File: config.mk
export PLATFORM = ihp-sg13g2
export DESIGN_NAME = fft_twiddle_fetch
export DESIGN_NICKNAME = d
export VERILOG_FILES = /design/src/rtl/fft_twiddle_fetch_pkg.sv /design/src/rtl/fft_tw_skid_fifo.sv /design/src/rtl/fft_twiddle_fetch.sv
export SDC_FILE = /design/constraint.sdc
export NUM_CORES = 1
export LEC_CHECK = 0
export BUFFER_PORTS_ARGS = -buffer_cell sg13g2_buf_2
export CAP_MARGIN = 20
export CORE_MARGIN = 20
export CORE_UTILIZATION = 60
export CTS_CLUSTER_DIAMETER = 40
export CTS_CLUSTER_SIZE = 4
export DETAILED_ROUTE_END_ITERATION = 6
export PLACE_DENSITY = 0.92
export SLEW_MARGIN = 15
export SYNTH_ARGS = -nofsm -noshare
export SYNTH_HDL_FRONTEND = slang
export SYNTH_SLANG_ARGS = --single-unit
export TNS_END_PERCENT = 10
File: constraint.sdc
create_clock -name clk -period 3.6 [get_ports clk]
set_clock_uncertainty 0.2 [all_clocks]
set_input_delay 0.72 -clock clk [delete_from_list [all_inputs] [get_ports clk]]
set_output_delay 0.72 -clock clk [all_outputs]
set_load 0.02 [all_outputs]
File: src/rtl/fft_twiddle_fetch_pkg.sv
// Shared FFT definitions: default twiddle geometry and the fetch FSM state encoding.
package fft_twiddle_fetch_pkg;

  localparam int unsigned ADDR_W_DEF = 5;
  localparam int unsigned DATA_W_DEF = 16;
  localparam int unsigned NUM_TW_DEF = 28;

  typedef enum logic [1:0] {
    IDLE  = 2'd0,
    FETCH = 2'd1,
    DRAIN = 2'd2
  } tw_state_e;

endpackage

File: src/rtl/fft_tw_skid_fifo.sv
// Two-entry skid buffer for twiddle pairs; the head entry drives the outputs straight from flops.
module fft_tw_skid_fifo
  import fft_twiddle_fetch_pkg::*;
#(
  parameter int unsigned W = ADDR_W_DEF + 2 * DATA_W_DEF
) (
  input  logic         clk,
  input  logic         rst_n,
  input  logic         push_i,
  input  logic [W-1:0] data_i,
  input  logic         pop_i,
  output logic         valid_o,
  output logic [W-1:0] data_o,
  output logic         skid_valid_o
);

  logic         out_valid_q, out_valid_d;
  logic [W-1:0] out_data_q, out_data_d;
  logic         skid_valid_q, skid_valid_d;
  logic [W-1:0] skid_data_q, skid_data_d;

  // Head refills from the skid entry first so ordering is preserved.
  always_comb begin
    out_valid_d  = out_valid_q;
    out_data_d   = out_data_q;
    skid_valid_d = skid_valid_q;
    skid_data_d  = skid_data_q;
    if (pop_i || !out_valid_q) begin
      if (skid_valid_q) begin
        out_valid_d  = 1'b1;
        out_data_d   = skid_data_q;
        skid_valid_d = push_i;
        if (push_i) skid_data_d = data_i;
      end else begin
        out_valid_d = push_i;
        if (push_i) out_data_d = data_i;
      end
    end else if (push_i) begin
      skid_valid_d = 1'b1;
      skid_data_d  = data_i;
    end
  end

  always_ff @(posedge clk) begin
    if (!rst_n) begin
      out_valid_q  <= 1'b0;
      out_data_q   <= '0;
      skid_valid_q <= 1'b0;
      skid_data_q  <= '0;
    end else begin
      out_valid_q  <= out_valid_d;
      out_data_q   <= out_data_d;
      skid_valid_q <= skid_valid_d;
      skid_data_q  <= skid_data_d;
    end
  end

  assign valid_o      = out_valid_q;
  assign data_o       = out_data_q;
  assign skid_valid_o = skid_valid_q;

endmodule

File: src/rtl/fft_twiddle_fetch.sv
// Streams NUM_TW twiddle pairs from external ROMs to the butterfly with credit-based flow control.
// Define TWIDDLE_CONJ_EN to emit the conjugate twiddle (saturating negated imaginary part).
module fft_twiddle_fetch
  import fft_twiddle_fetch_pkg::*;
#(
  parameter int unsigned ADDR_W = ADDR_W_DEF,
  parameter int unsigned DATA_W = DATA_W_DEF,
  parameter int unsigned NUM_TW = NUM_TW_DEF
) (
  input  logic              clk,
  input  logic              rst_n,
  input  logic              start,
  output logic              busy,
  output logic              done,
  output logic [ADDR_W-1:0] rom_addr,
  input  logic [DATA_W-1:0] rom_re,
  input  logic [DATA_W-1:0] rom_im,
  output logic              tw_valid,
  input  logic              tw_ready,
  output logic [DATA_W-1:0] tw_re,
  output logic [DATA_W-1:0] tw_im,
  output logic [ADDR_W-1:0] tw_idx
);

  localparam int unsigned      PAIR_W    = ADDR_W + 2 * DATA_W;
  localparam logic [ADDR_W-1:0] LAST_ADDR = ADDR_W'(NUM_TW - 1);

  tw_state_e         state_q, state_d;
  logic [ADDR_W-1:0] rom_addr_q, rom_addr_d;
  logic              inflight_q, inflight_d;
  logic [ADDR_W-1:0] tag_q, tag_d;
  logic              busy_q, busy_d;
  logic              done_q, done_d;

  logic              issue_c;
  logic              pop_c;
  logic              credit_ok_c;
  logic [1:0]        occ_after_pop_c;
  logic              head_valid;
  logic              skid_valid;
  logic [PAIR_W-1:0] head_data;
  logic [PAIR_W-1:0] push_data;
  logic [DATA_W-1:0] cap_im;

`ifdef TWIDDLE_CONJ_EN
  localparam logic [DATA_W-1:0] IM_MIN = {1'b1, {(DATA_W - 1) {1'b0}}};
  assign cap_im = (rom_im == IM_MIN) ? ~IM_MIN : (~rom_im + DATA_W'(1));
`else
  assign cap_im = rom_im;
`endif

  assign pop_c           = head_valid & tw_ready;
  // Occupancy after this cycle's pop, so a pair leaving frees a slot for a new address at once.
  assign occ_after_pop_c = 2'({1'b0, head_valid} + {1'b0, skid_valid} - {1'b0, pop_c});
  assign credit_ok_c     = (2'({1'b0, inflight_q} + occ_after_pop_c) < 2'd2);
  // rom_addr idles at 0, so an accepted start issues address 0 in its own cycle.
  assign issue_c         = ((state_q == IDLE) && start) || ((state_q == FETCH) && credit_ok_c);
  assign push_data       = {tag_q, rom_re, cap_im};

  always_comb begin
    state_d    = state_q;
    rom_addr_d = rom_addr_q;
    inflight_d = issue_c;
    tag_d      = rom_addr_q;
    done_d     = 1'b0;
    if (issue_c) begin
      if (rom_addr_q == LAST_ADDR) begin
        rom_addr_d = '0;
        state_d    = DRAIN;
      end else begin
        rom_addr_d = rom_addr_q + ADDR_W'(1);
        state_d    = FETCH;
      end
    end
    if ((state_q == DRAIN) && pop_c && (tw_idx == LAST_ADDR)) begin
      state_d = IDLE;
      done_d  = 1'b1;
    end
    busy_d = (state_d != IDLE);
  end

  always_ff @(posedge clk) begin
    if (!rst_n) begin
      state_q    <= IDLE;
      rom_addr_q <= '0;
      inflight_q <= 1'b0;
      tag_q      <= '0;
      busy_q     <= 1'b0;
      done_q     <= 1'b0;
    end else begin
      state_q    <= state_d;
      rom_addr_q <= rom_addr_d;
      inflight_q <= inflight_d;
      tag_q      <= tag_d;
      busy_q     <= busy_d;
      done_q     <= done_d;
    end
  end

  fft_tw_skid_fifo #(
    .W(PAIR_W)
  ) u_skid_fifo (
    .clk         (clk),
    .rst_n       (rst_n),
    .push_i      (inflight_q),
    .data_i      (push_data),
    .pop_i       (pop_c),
    .valid_o     (head_valid),
    .data_o      (head_data),
    .skid_valid_o(skid_valid)
  );

  assign busy     = busy_q;
  assign done     = done_q;
  assign rom_addr = rom_addr_q;
  assign tw_valid = head_valid;
  assign tw_idx   = head_data[PAIR_W-1 -: ADDR_W];
  assign tw_re    = head_data[2*DATA_W-1 -: DATA_W];
  assign tw_im    = head_data[DATA_W-1:0];

endmodule

==> flow_summary.toml, run 1 <==
[run_status]
outcome = "complete, but fails checks"
failed_checks = "fanout limit"

[global_routing]
grt_usage_pct = 8.75
grt_pass1_vias = 3503
antenna_found_initial = 0
grt_pass1_wl_mm = 23.6
grt_max_degree = 17
grt_overflow = 0

[place]
io_buffer_count = 80
pre_cts_slack_ns = 1.18
dp_hpwl_mm = 12.0
place.gp.congestion = 0.524

[pwr]
p_per_area_nw_per_um2 = 231
p_leak_nw = 234
p_total_mw = 2.25
ir_drop_mv = 2.37

[sta]
worst_slew_pin_slew_ns = 0.535
fin_crit_sh_pct = 57.4
finalSetupTns_ns = 0
drv_fanout = 1
slew_headroom_pct = 78.6
fmax_mhz = 484
finalMaxSlewViolations = 0
layout_min_cycle_time_ns = 2.07
finalSetupViolations = 0
worst_slack_ns = 1.53
rsz0062_at_grt = "no"
hold_viol = 0

[synth]
syn_area_um2 = 7930
syn_inst = 402
syn_area_per_cell_um2 = 19.7
synthFlopType = "dfrbpq_1"
synth.area.top_cells = "dfrbpq_1 56%, mux2_1 17%, nor3_1 8.9%"
synth_seq_cells = 91
yosysTopAreaCellShare_pct = 56.2
yosysWarnings = 1
synth_cell_types = 26
synth_top_cell_by_area = "dfrbpq_1"
ys_seq_area_share_pct = 56.2

[final_layout]
final_cell_mix = "91 x dfrbpq_1, 91 x tiehi, 80 x buf_2"
n_antenna_cell = 0
nFillCells = 531
drive_gt1_share_pct = 16.5
syn_to_final_growth_pct = 22.6
fin_util_pct = 77.4
fin_nets = 638

[critical_path]
cpPeakStageDelay_ns = 0.42
cp-start-kind = "primary input"
worstPathRequired_ns = 3.62
arrival_ns = 2.09
crit_chain = "buf_2 > nor2b_2 > o21ai_1 > buf_1 > buf_1 > mux2_1 > and2_1"
crit_top_cell = "buf_1"
crit_family = "buffers and inverters"
crit_type = "primary input to flip-flop"
end_kind = "flip-flop"
path_buf_inv = 3
crit_fanout = 8
slowest_stage = "o21ai_1"

[clocking]
cts.sinks = 91
clockBufferDepth = 2
h-tree-depth = 4
clk_latency_ns = 0.34
root_buffer = "buf_4"
cts_resized = 0
cts_tree = "done"
clkSlewWorstSetupHoldPaths_ns = 0.03
holdBufCountCts = 0
cts_inserted_buffers = 17
cts_setup_buffers = 0

[routing]
wire_per_inst_um = 25.2
vias = 3470
avgViaCountPerCell = 5.74
drc = 0
dr.pass1.iters = 4
wl_mm = 15.3
ant_nets = 0
drt-initial-drc-count = 216

[floorplanning]
tap_cells = 0
die_y_um = 155
dieArea_um2 = 24000
rows = 29
top_level_ports = 81
core_area_um2 = 12600
start_util_pct = 63.1
die_width_um = 155

[hold_path]
hold_path.class = "flip-flop to flip-flop"

[flow_run]
cap_violations = 0
power breakdown:
group | internal [mW] | switching [mW] | total, mW
logic | 0.0867 | 0.118 | 0.204
registers | 1.43 | 0.0210 | 1.45
clock network | 0.339 | 0.250 | 0.590
total | 1.86 | 0.389 | 2.25
tightest hold or removal path, delay by kind of cell (launching register included):
| family | cells | cell delay [ns] |
|---|---|---|
| flops | 1 | 0.18 |
| simple gates | 2 | 0.10 |
layout make-up:
cell class	instances	area (um2)	share of cell area, %
sequential	91	4460	45.8
multi-input combinational	275	3140	32.3
timing repair buffer	121	1020	10.5
tie	91	660	6.79
clock buffer	17	392	4.03
clock inverter	5	27.2	0.280
inverter	5	27.2	0.280
Yosys cell counts, drive strengths merged, types with 2 or more instances:
library cell	instances
nor2	45
nand2	3
inv	5
nand3	6
o21ai	5
dfrbpq	91
nand3b	2
a221oi	3
nor2b	2
nand2b	4
buf	30
and2	43
a21oi	3
mux2	76
nor3	78
path summary, 6_finish.rpt:
path | from | end | slack (ns) | depth (start not counted)
setup / recovery | tw_ready | u_skid_fifo.skid_data_q[21] | 1.53 | 7
hold / removal | u_skid_fifo.data_o[24] | u_skid_fifo.data_o[24] | 0.12 | 2
setup reg to reg | u_skid_fifo.valid_o | u_skid_fifo.skid_data_q[21] | 1.69 | 6
hold reg to reg | u_skid_fifo.data_o[24] | u_skid_fifo.data_o[24] | 0.12 | 2
cells by family (layout without fill, tap and decap cells):
kind of cell / count (synthesis) / after routing / share of synthesized area (%)
muxes: 76 / 76 / 17.4
DFF: 91 / 91 / 56.2
and+or+nand+nor: 188 / 188 / 20.7
buffers and inverters: 35 / 148 / 4.14
other: 1 / 91 / 0.0915
AOI/OAI and AO/OA: 11 / 11 / 1.46
metal layers:
metal / track usage, % / up-vias / part of all wire (%) / wire, um
Metal5: 0 / - / 0 / 0
Metal4: 0.135 / 0 / 4.3 / 649
Metal2: 23.9 / 1563 / 55 / 8440
Metal1: - / 1769 / - / -
Metal3: 12.5 / 138 / 40 / 6170
metrics by stage:
step / area [um2] / hold WS (ns) / std cells
floorplan: 8590 / 0.115 / 492
global placement: 9310 / 0.102 / 583
detailed placement: 9310 / 0.103 / 583
CTS: 9730 / 0.113 / 605
global route: 9730 / 0.124 / 605
finish: 9730 / 0.116 / 605
sequential cells by signal, summed over array words and instances (netlist names):
register / cells
u_skid_fifo.data_o: 37
u_skid_fifo.skid_data_q: 37
rom_addr: 5
tag_q: 5
state_q: 2
busy: 1
done: 1
inflight_q: 1
u_skid_fifo.skid_valid_o: 1
u_skid_fifo.valid_o: 1
Power figures use the tool's default switching activity.
==> inputs of run 2 (changes only) <==
--- a/config.mk
+++ b/config.mk
@@ -8,11 +8,11 @@
 export BUFFER_PORTS_ARGS = -buffer_cell sg13g2_buf_2
 export CAP_MARGIN = 20
 export CORE_MARGIN = 20
-export CORE_UTILIZATION = 60
+export CORE_UTILIZATION = 56
 export CTS_CLUSTER_DIAMETER = 40
 export CTS_CLUSTER_SIZE = 4
 export DETAILED_ROUTE_END_ITERATION = 6
-export PLACE_DENSITY = 0.92
+export PLACE_DENSITY = 0.87
 export SLEW_MARGIN = 15
 export SYNTH_ARGS = -nofsm -noshare
 export SYNTH_HDL_FRONTEND = slang
==> constraint.sdc (replaced) <==
create_clock -name clk -period 2 [get_ports clk]
set_clock_uncertainty 0.2 [all_clocks]
set_input_delay 0.4 -clock clk [delete_from_list [all_inputs] [get_ports clk]]
set_output_delay 0.4 -clock clk [all_outputs]
set_load 0.02 [all_outputs]
==> flow_summary.toml, run 2 (same netlist as run 1, synthesis figures left out) <==
[pwr]
p_per_area_nw_per_um2 = 414
p_total_mw = 4.04
p_leak_nw = 290
ir_drop_mv = 5.53

[clocking]
h-tree-depth = 4
cts_inserted_buffers = 17
cts_setup_buffers = 0
holdBufCountCts = 0
clockBufferDepth = 2
clk_latency_ns = 0.34
cts_tree = "done"
cts_resized = 0
root_buffer = "buf_4"
clkSlewWorstSetupHoldPaths_ns = 0.03
cts.sinks = 91

[final_layout]
nFillCells = 591
n_antenna_cell = 0
fin_nets = 640
drive_gt1_share_pct = 17.1
syn_to_final_growth_pct = 23.1
final_cell_mix = "91 x dfrbpq_1, 91 x tiehi, 83 x buf_2"

[critical_path]
cpPeakStageDelay_ns = 0.22
crit_type = "flip-flop to flip-flop"
cp-start-kind = "flip-flop"
crit_chain = "nor2b_2 > buf_1 > buf_1 > buf_1 > nor3_1 > nor3_1"
end_kind = "flip-flop"
slowest_stage = "dfrbpq_1"
worstPathRequired_ns = 2.00
crit_fanout = 8
r2r_slack_ns = 0.48
rr_startpoint = "u_skid_fifo.valid_o"
crit_start = "u_skid_fifo.valid_o"
arrival_ns = 1.52
crit_top_cell = "buf_1"
reg2regPathDepth = 6
timing.rr.end = "u_skid_fifo.data_o[10]"

[sta]
drv_fanout = 1
layout_min_cycle_time_ns = 1.52
rsz0062_at_grt = "no"
hold_viol = 0
whs_ns = 0.0667
finalMaxSlewViolations = 0
worst_slew_pin_slew_ns = 0.248
fmax_mhz = 656
finalSetupViolations = 0
worst_slack_ns = 0.476
slew_headroom_pct = 90.1
fin_crit_sh_pct = 76.2
finalSetupTns_ns = 0

[place]
pre_cts_slack_ns = 0.301
dp_hpwl_mm = 11.6
io_buffer_count = 80
place.gp.congestion = 0.527

[routing]
wl_mm = 14.6
ant_nets = 0
vias = 3350
wire_per_inst_um = 24.0
drt-initial-drc-count = 149
dr.pass1.iters = 4
avgViaCountPerCell = 5.52
drc = 0

[global_routing]
grt_pass1_wl_mm = 23.4
grt_max_degree = 17
grt_usage_pct = 8.05
grt_overflow = 0
antenna_found_initial = 0
grt_pass1_vias = 3613

[floorplanning]
top_level_ports = 81
die_width_um = 159
rows = 30
tap_cells = 0
core_area_um2 = 13400
start_util_pct = 59.0
die_y_um = 159
dieArea_um2 = 25300

[run_status]
failed_checks = "fanout limit"
outcome = "complete, but fails checks"

[flow_run]
cap_violations = 0

[hold_path]
hold_path_depth = 3
hold_path.class = "primary input to flip-flop"
min_to = "busy"
worstHoldStart = "start"
[run 2: worst max path at each step]
stage,to,slack [ns],cells after the start
global placement,u_skid_fifo.data_o[15],0.35,7
finish,u_skid_fifo.data_o[10],0.48,6
detailed placement,u_skid_fifo.data_o[14],0.30,7
CTS,u_skid_fifo.data_o[14],0.48,6
global route,u_skid_fifo.data_o[10],0.36,6
floorplan,u_skid_fifo.skid_data_q[10],0.69,6
[run 2: routing by layer]
metal	wire length (um)	global-route usage [%]
Metal5	0	0
Metal4	533	0.374
Metal3	5970	11.5
Metal2	8060	21.6
[run 2: worst max-delay path, delay by kind of cell (launching register included)]
family | cells | cell delay (ns)
and+or+nand+nor | 3 | 0.38
DFF | 1 | 0.22
buffers and inverters | 3 | 0.61
[run 2: report_power, final]
part | total [mW] | switching (mW) | internal, mW
combinational | 0.370 | 0.210 | 0.160
clock | 1.06 | 0.449 | 0.611
sequential | 2.61 | 0.0358 | 2.57
[run 2: area by class of cell]
cell class | instances | area (um2) | area share (%)
repair buffers | 123 | 1060 | 10.9
tie cells | 91 | 660 | 6.76
clock buffers | 17 | 392 | 4.01
multi-input cells | 275 | 3140 | 32.2
inverters | 5 | 27.2 | 0.279
flip-flops and latches | 91 | 4460 | 45.7
clock inverters | 5 | 27.2 | 0.279
[run 2: metrics by stage]
stage	utilization, %	cells	instance area, um2
final	72.6	607	9770
after global routing	72.6	607	9770
after CTS	72.6	607	9770
after floorplan	-	492	8590
after detailed placement	69.5	585	9350
after global placement	69.5	585	9350
==> inputs of run 3 (changes only) <==
--- a/config.mk
+++ b/config.mk
@@ -8,11 +8,11 @@
 export BUFFER_PORTS_ARGS = -buffer_cell sg13g2_buf_2
 export CAP_MARGIN = 20
 export CORE_MARGIN = 20
-export CORE_UTILIZATION = 56
+export CORE_UTILIZATION = 51
 export CTS_CLUSTER_DIAMETER = 40
 export CTS_CLUSTER_SIZE = 4
 export DETAILED_ROUTE_END_ITERATION = 6
-export PLACE_DENSITY = 0.87
+export PLACE_DENSITY = 0.83
 export SLEW_MARGIN = 15
 export SYNTH_ARGS = -nofsm -noshare
 export SYNTH_HDL_FRONTEND = slang
==> constraint.sdc (replaced) <==
create_clock -name clk -period 1.4 [get_ports clk]
set_clock_uncertainty 0.2 [all_clocks]
set_input_delay 0.28 -clock clk [delete_from_list [all_inputs] [get_ports clk]]
set_output_delay 0.28 -clock clk [all_outputs]
set_load 0.02 [all_outputs]
==> flow_summary.toml, run 3 (same netlist as run 1, synthesis figures left out) <==
[sta]
slew_headroom_pct = 90.9
rsz0062_at_grt = "no"
layout_min_cycle_time_ns = 1.34
finalMaxSlewViolations = 0
drv_fanout = 1
worst_slack_ns = 0.0614
worst_slew_pin_slew_ns = 0.228
finalSetupViolations = 0
hold_viol = 0
fin_crit_sh_pct = 95.6
whs_ns = 0.0199
fmax_mhz = 747

[routing]
ant_nets = 0
wl_mm = 14.8
avgViaCountPerCell = 5.41
dr.pass1.iters = 4
wl_metal3_mm = 6.22
vias = 3394
wl_metal4_um = 414
metal2_length_mm = 8.22
wire_per_inst_um = 23.7
drt-initial-drc-count = 147
drc = 0

[floorplanning]
core_area_um2 = 15000
rows = 32
top_level_ports = 81
tap_cells = 0
die_width_um = 165
dieArea_um2 = 27100
die_y_um = 165
start_util_pct = 52.8

[critical_path]
reg2regPathDepth = 6
rr_startpoint = "u_skid_fifo.valid_o"
timing.rr.end = "u_skid_fifo.skid_data_q[3]"
arrival_ns = 1.33
cpPeakStageDelay_ns = 0.34
crit_chain = "dlygate4sd3_1 > buf_2 > or2_1 > and3_2 > nand4_1 > a221oi_1"
end_kind = "flip-flop"
path_buf_inv = 2
cp-start-kind = "primary input"
r2r_slack_ns = 0.10
crit_fanout = 5
crit_type = "primary input to flip-flop"
crit_family = "buffers and inverters"
slowest_stage = "dlygate4sd3_1"
worstPathRequired_ns = 1.39

[pwr]
p_leak_nw = 371
p_sw_share_pct = 17.0
power_frac_comb_pct = 9.9
p_per_area_nw_per_um2 = 571
p_sw_mw = 0.989
internal_power_mw = 4.82
ir_drop_mv = 9.04
clkPwrFrac_pct = 25.8
seqPwrFrac_pct = 64.3

[hold_path]
hold_path.class = "primary input to flip-flop"
worstHoldStart = "rom_im[6]"
hold_path_depth = 3
min_to = "u_skid_fifo.skid_data_q[6]"

[global_routing]
grt_usage_pct = 7.68
grt_max_degree = 17
grt_overflow = 0
antenna_found_initial = 0
grt_pass1_vias = 3575
grt_pass1_wl_mm = 23.4

[final_layout]
fin_area_um2 = 10200
fin_nets = 660
instances_no_fill = 627
drive_gt1_share_pct = 19.8
final_cell_mix = "91 x dfrbpq_1, 91 x tiehi, 91 x buf_2"
fin_util_pct = 67.6
n_antenna_cell = 0
nFillCells = 695
syn_to_final_growth_pct = 28.2

[clocking]
cts_setup_buffers = 0
clk_latency_ns = 0.33
h-tree-depth = 4
cts_inserted_buffers = 17
clkSlewWorstSetupHoldPaths_ns = 0.04
clockBufferDepth = 2
root_buffer = "buf_4"
cts_tree = "done"
cts.sinks = 91

[place]
place.gp.congestion = 0.500
place_area_um2 = 9560
dp_cells = 595
dp_hpwl_mm = 11.7
pre_cts_slack_ns = -0.125
io_buffer_count = 80

[flow_run]
cap_violations = 0

[run_status]
failed_checks = "fanout limit"
outcome = "complete, but fails checks"
## run 3: changes by cell type in the layout (fill, tap and decap cells not counted), sizes merged
cell         change
buf             +10
dlygate4sd3     +10
## run 3: repair_timing
| item | CTS | global route |
|---|---|---|
| pin swaps | 0 | 0 |
| resized for setup | 2 | 7 |
| gates cloned | 0 | 0 |
| endpoints found under the setup margin | 5 | 24 |
| hold endpoints to repair | 3 | 8 |
| hold buffers | 2 | 8 |
## run 3: how the worst max path moves through the flow
| stage | start | endpoint | depth (start not counted) |
|---|---|---|---|
| 2_1_floorplan | u_skid_fifo.valid_o | u_skid_fifo.skid_data_q[10] | 6 |
| 3_3_place_gp | tw_ready | u_skid_fifo.data_o[12] | 7 |
| 3_5_place_dp | tw_ready | u_skid_fifo.data_o[16] | 7 |
| 4_1_cts | u_skid_fifo.valid_o | u_skid_fifo.data_o[16] | 6 |
| 5_1_grt | u_skid_fifo.valid_o | u_skid_fifo.skid_data_q[7] | 6 |
| 6_report | start | rom_addr[3] | 6 |
## run 3: metal layers
layer / vias to the layer above / GRT usage, % / share of wire (%)
Metal5: - / 0 / 0
Metal4: 0 / 0.204 / 2.8
Metal3: 96 / 11.5 / 42
Metal2: 1483 / 20.1 / 55
Metal1: 1815 / - / -
## run 3: cell type report
cell class | count | area, um2 | area share [%]
tie | 91 | 660 | 6.49
inverter | 5 | 27.2 | 0.268
multi-input combinational | 275 | 3140 | 30.9
clock buffer | 17 | 392 | 3.85
sequential | 91 | 4460 | 43.8
clock inverter | 5 | 27.2 | 0.268
timing repair buffer | 143 | 1460 | 14.4
## run 3: metrics by stage
step | total power, mW | setup TNS, ns
after floorplan | 4.09 | 0
after global placement | 4.29 | 0
after detailed placement | 4.31 | -1.04
after CTS | 5.82 | 0
after global routing | 6.00 | 0
final | 5.81 | 0
## run 3: tightest hold or removal path: cells and delay by family
family	cells	cell delay (ns)
multiplexers	1	0.11
buffers and inverters	1	0.06
AND/OR/NAND/NOR	1	0.07
## run 3: power groups by stage
stage	registers [mW]	logic [mW]	clock network [mW]
global route	3.74	0.632	1.63
global placement	3.76	0.531	0
detailed placement	3.77	0.547	0
CTS	3.73	0.555	1.53
finish	3.73	0.574	1.50
floorplan	3.81	0.273	0
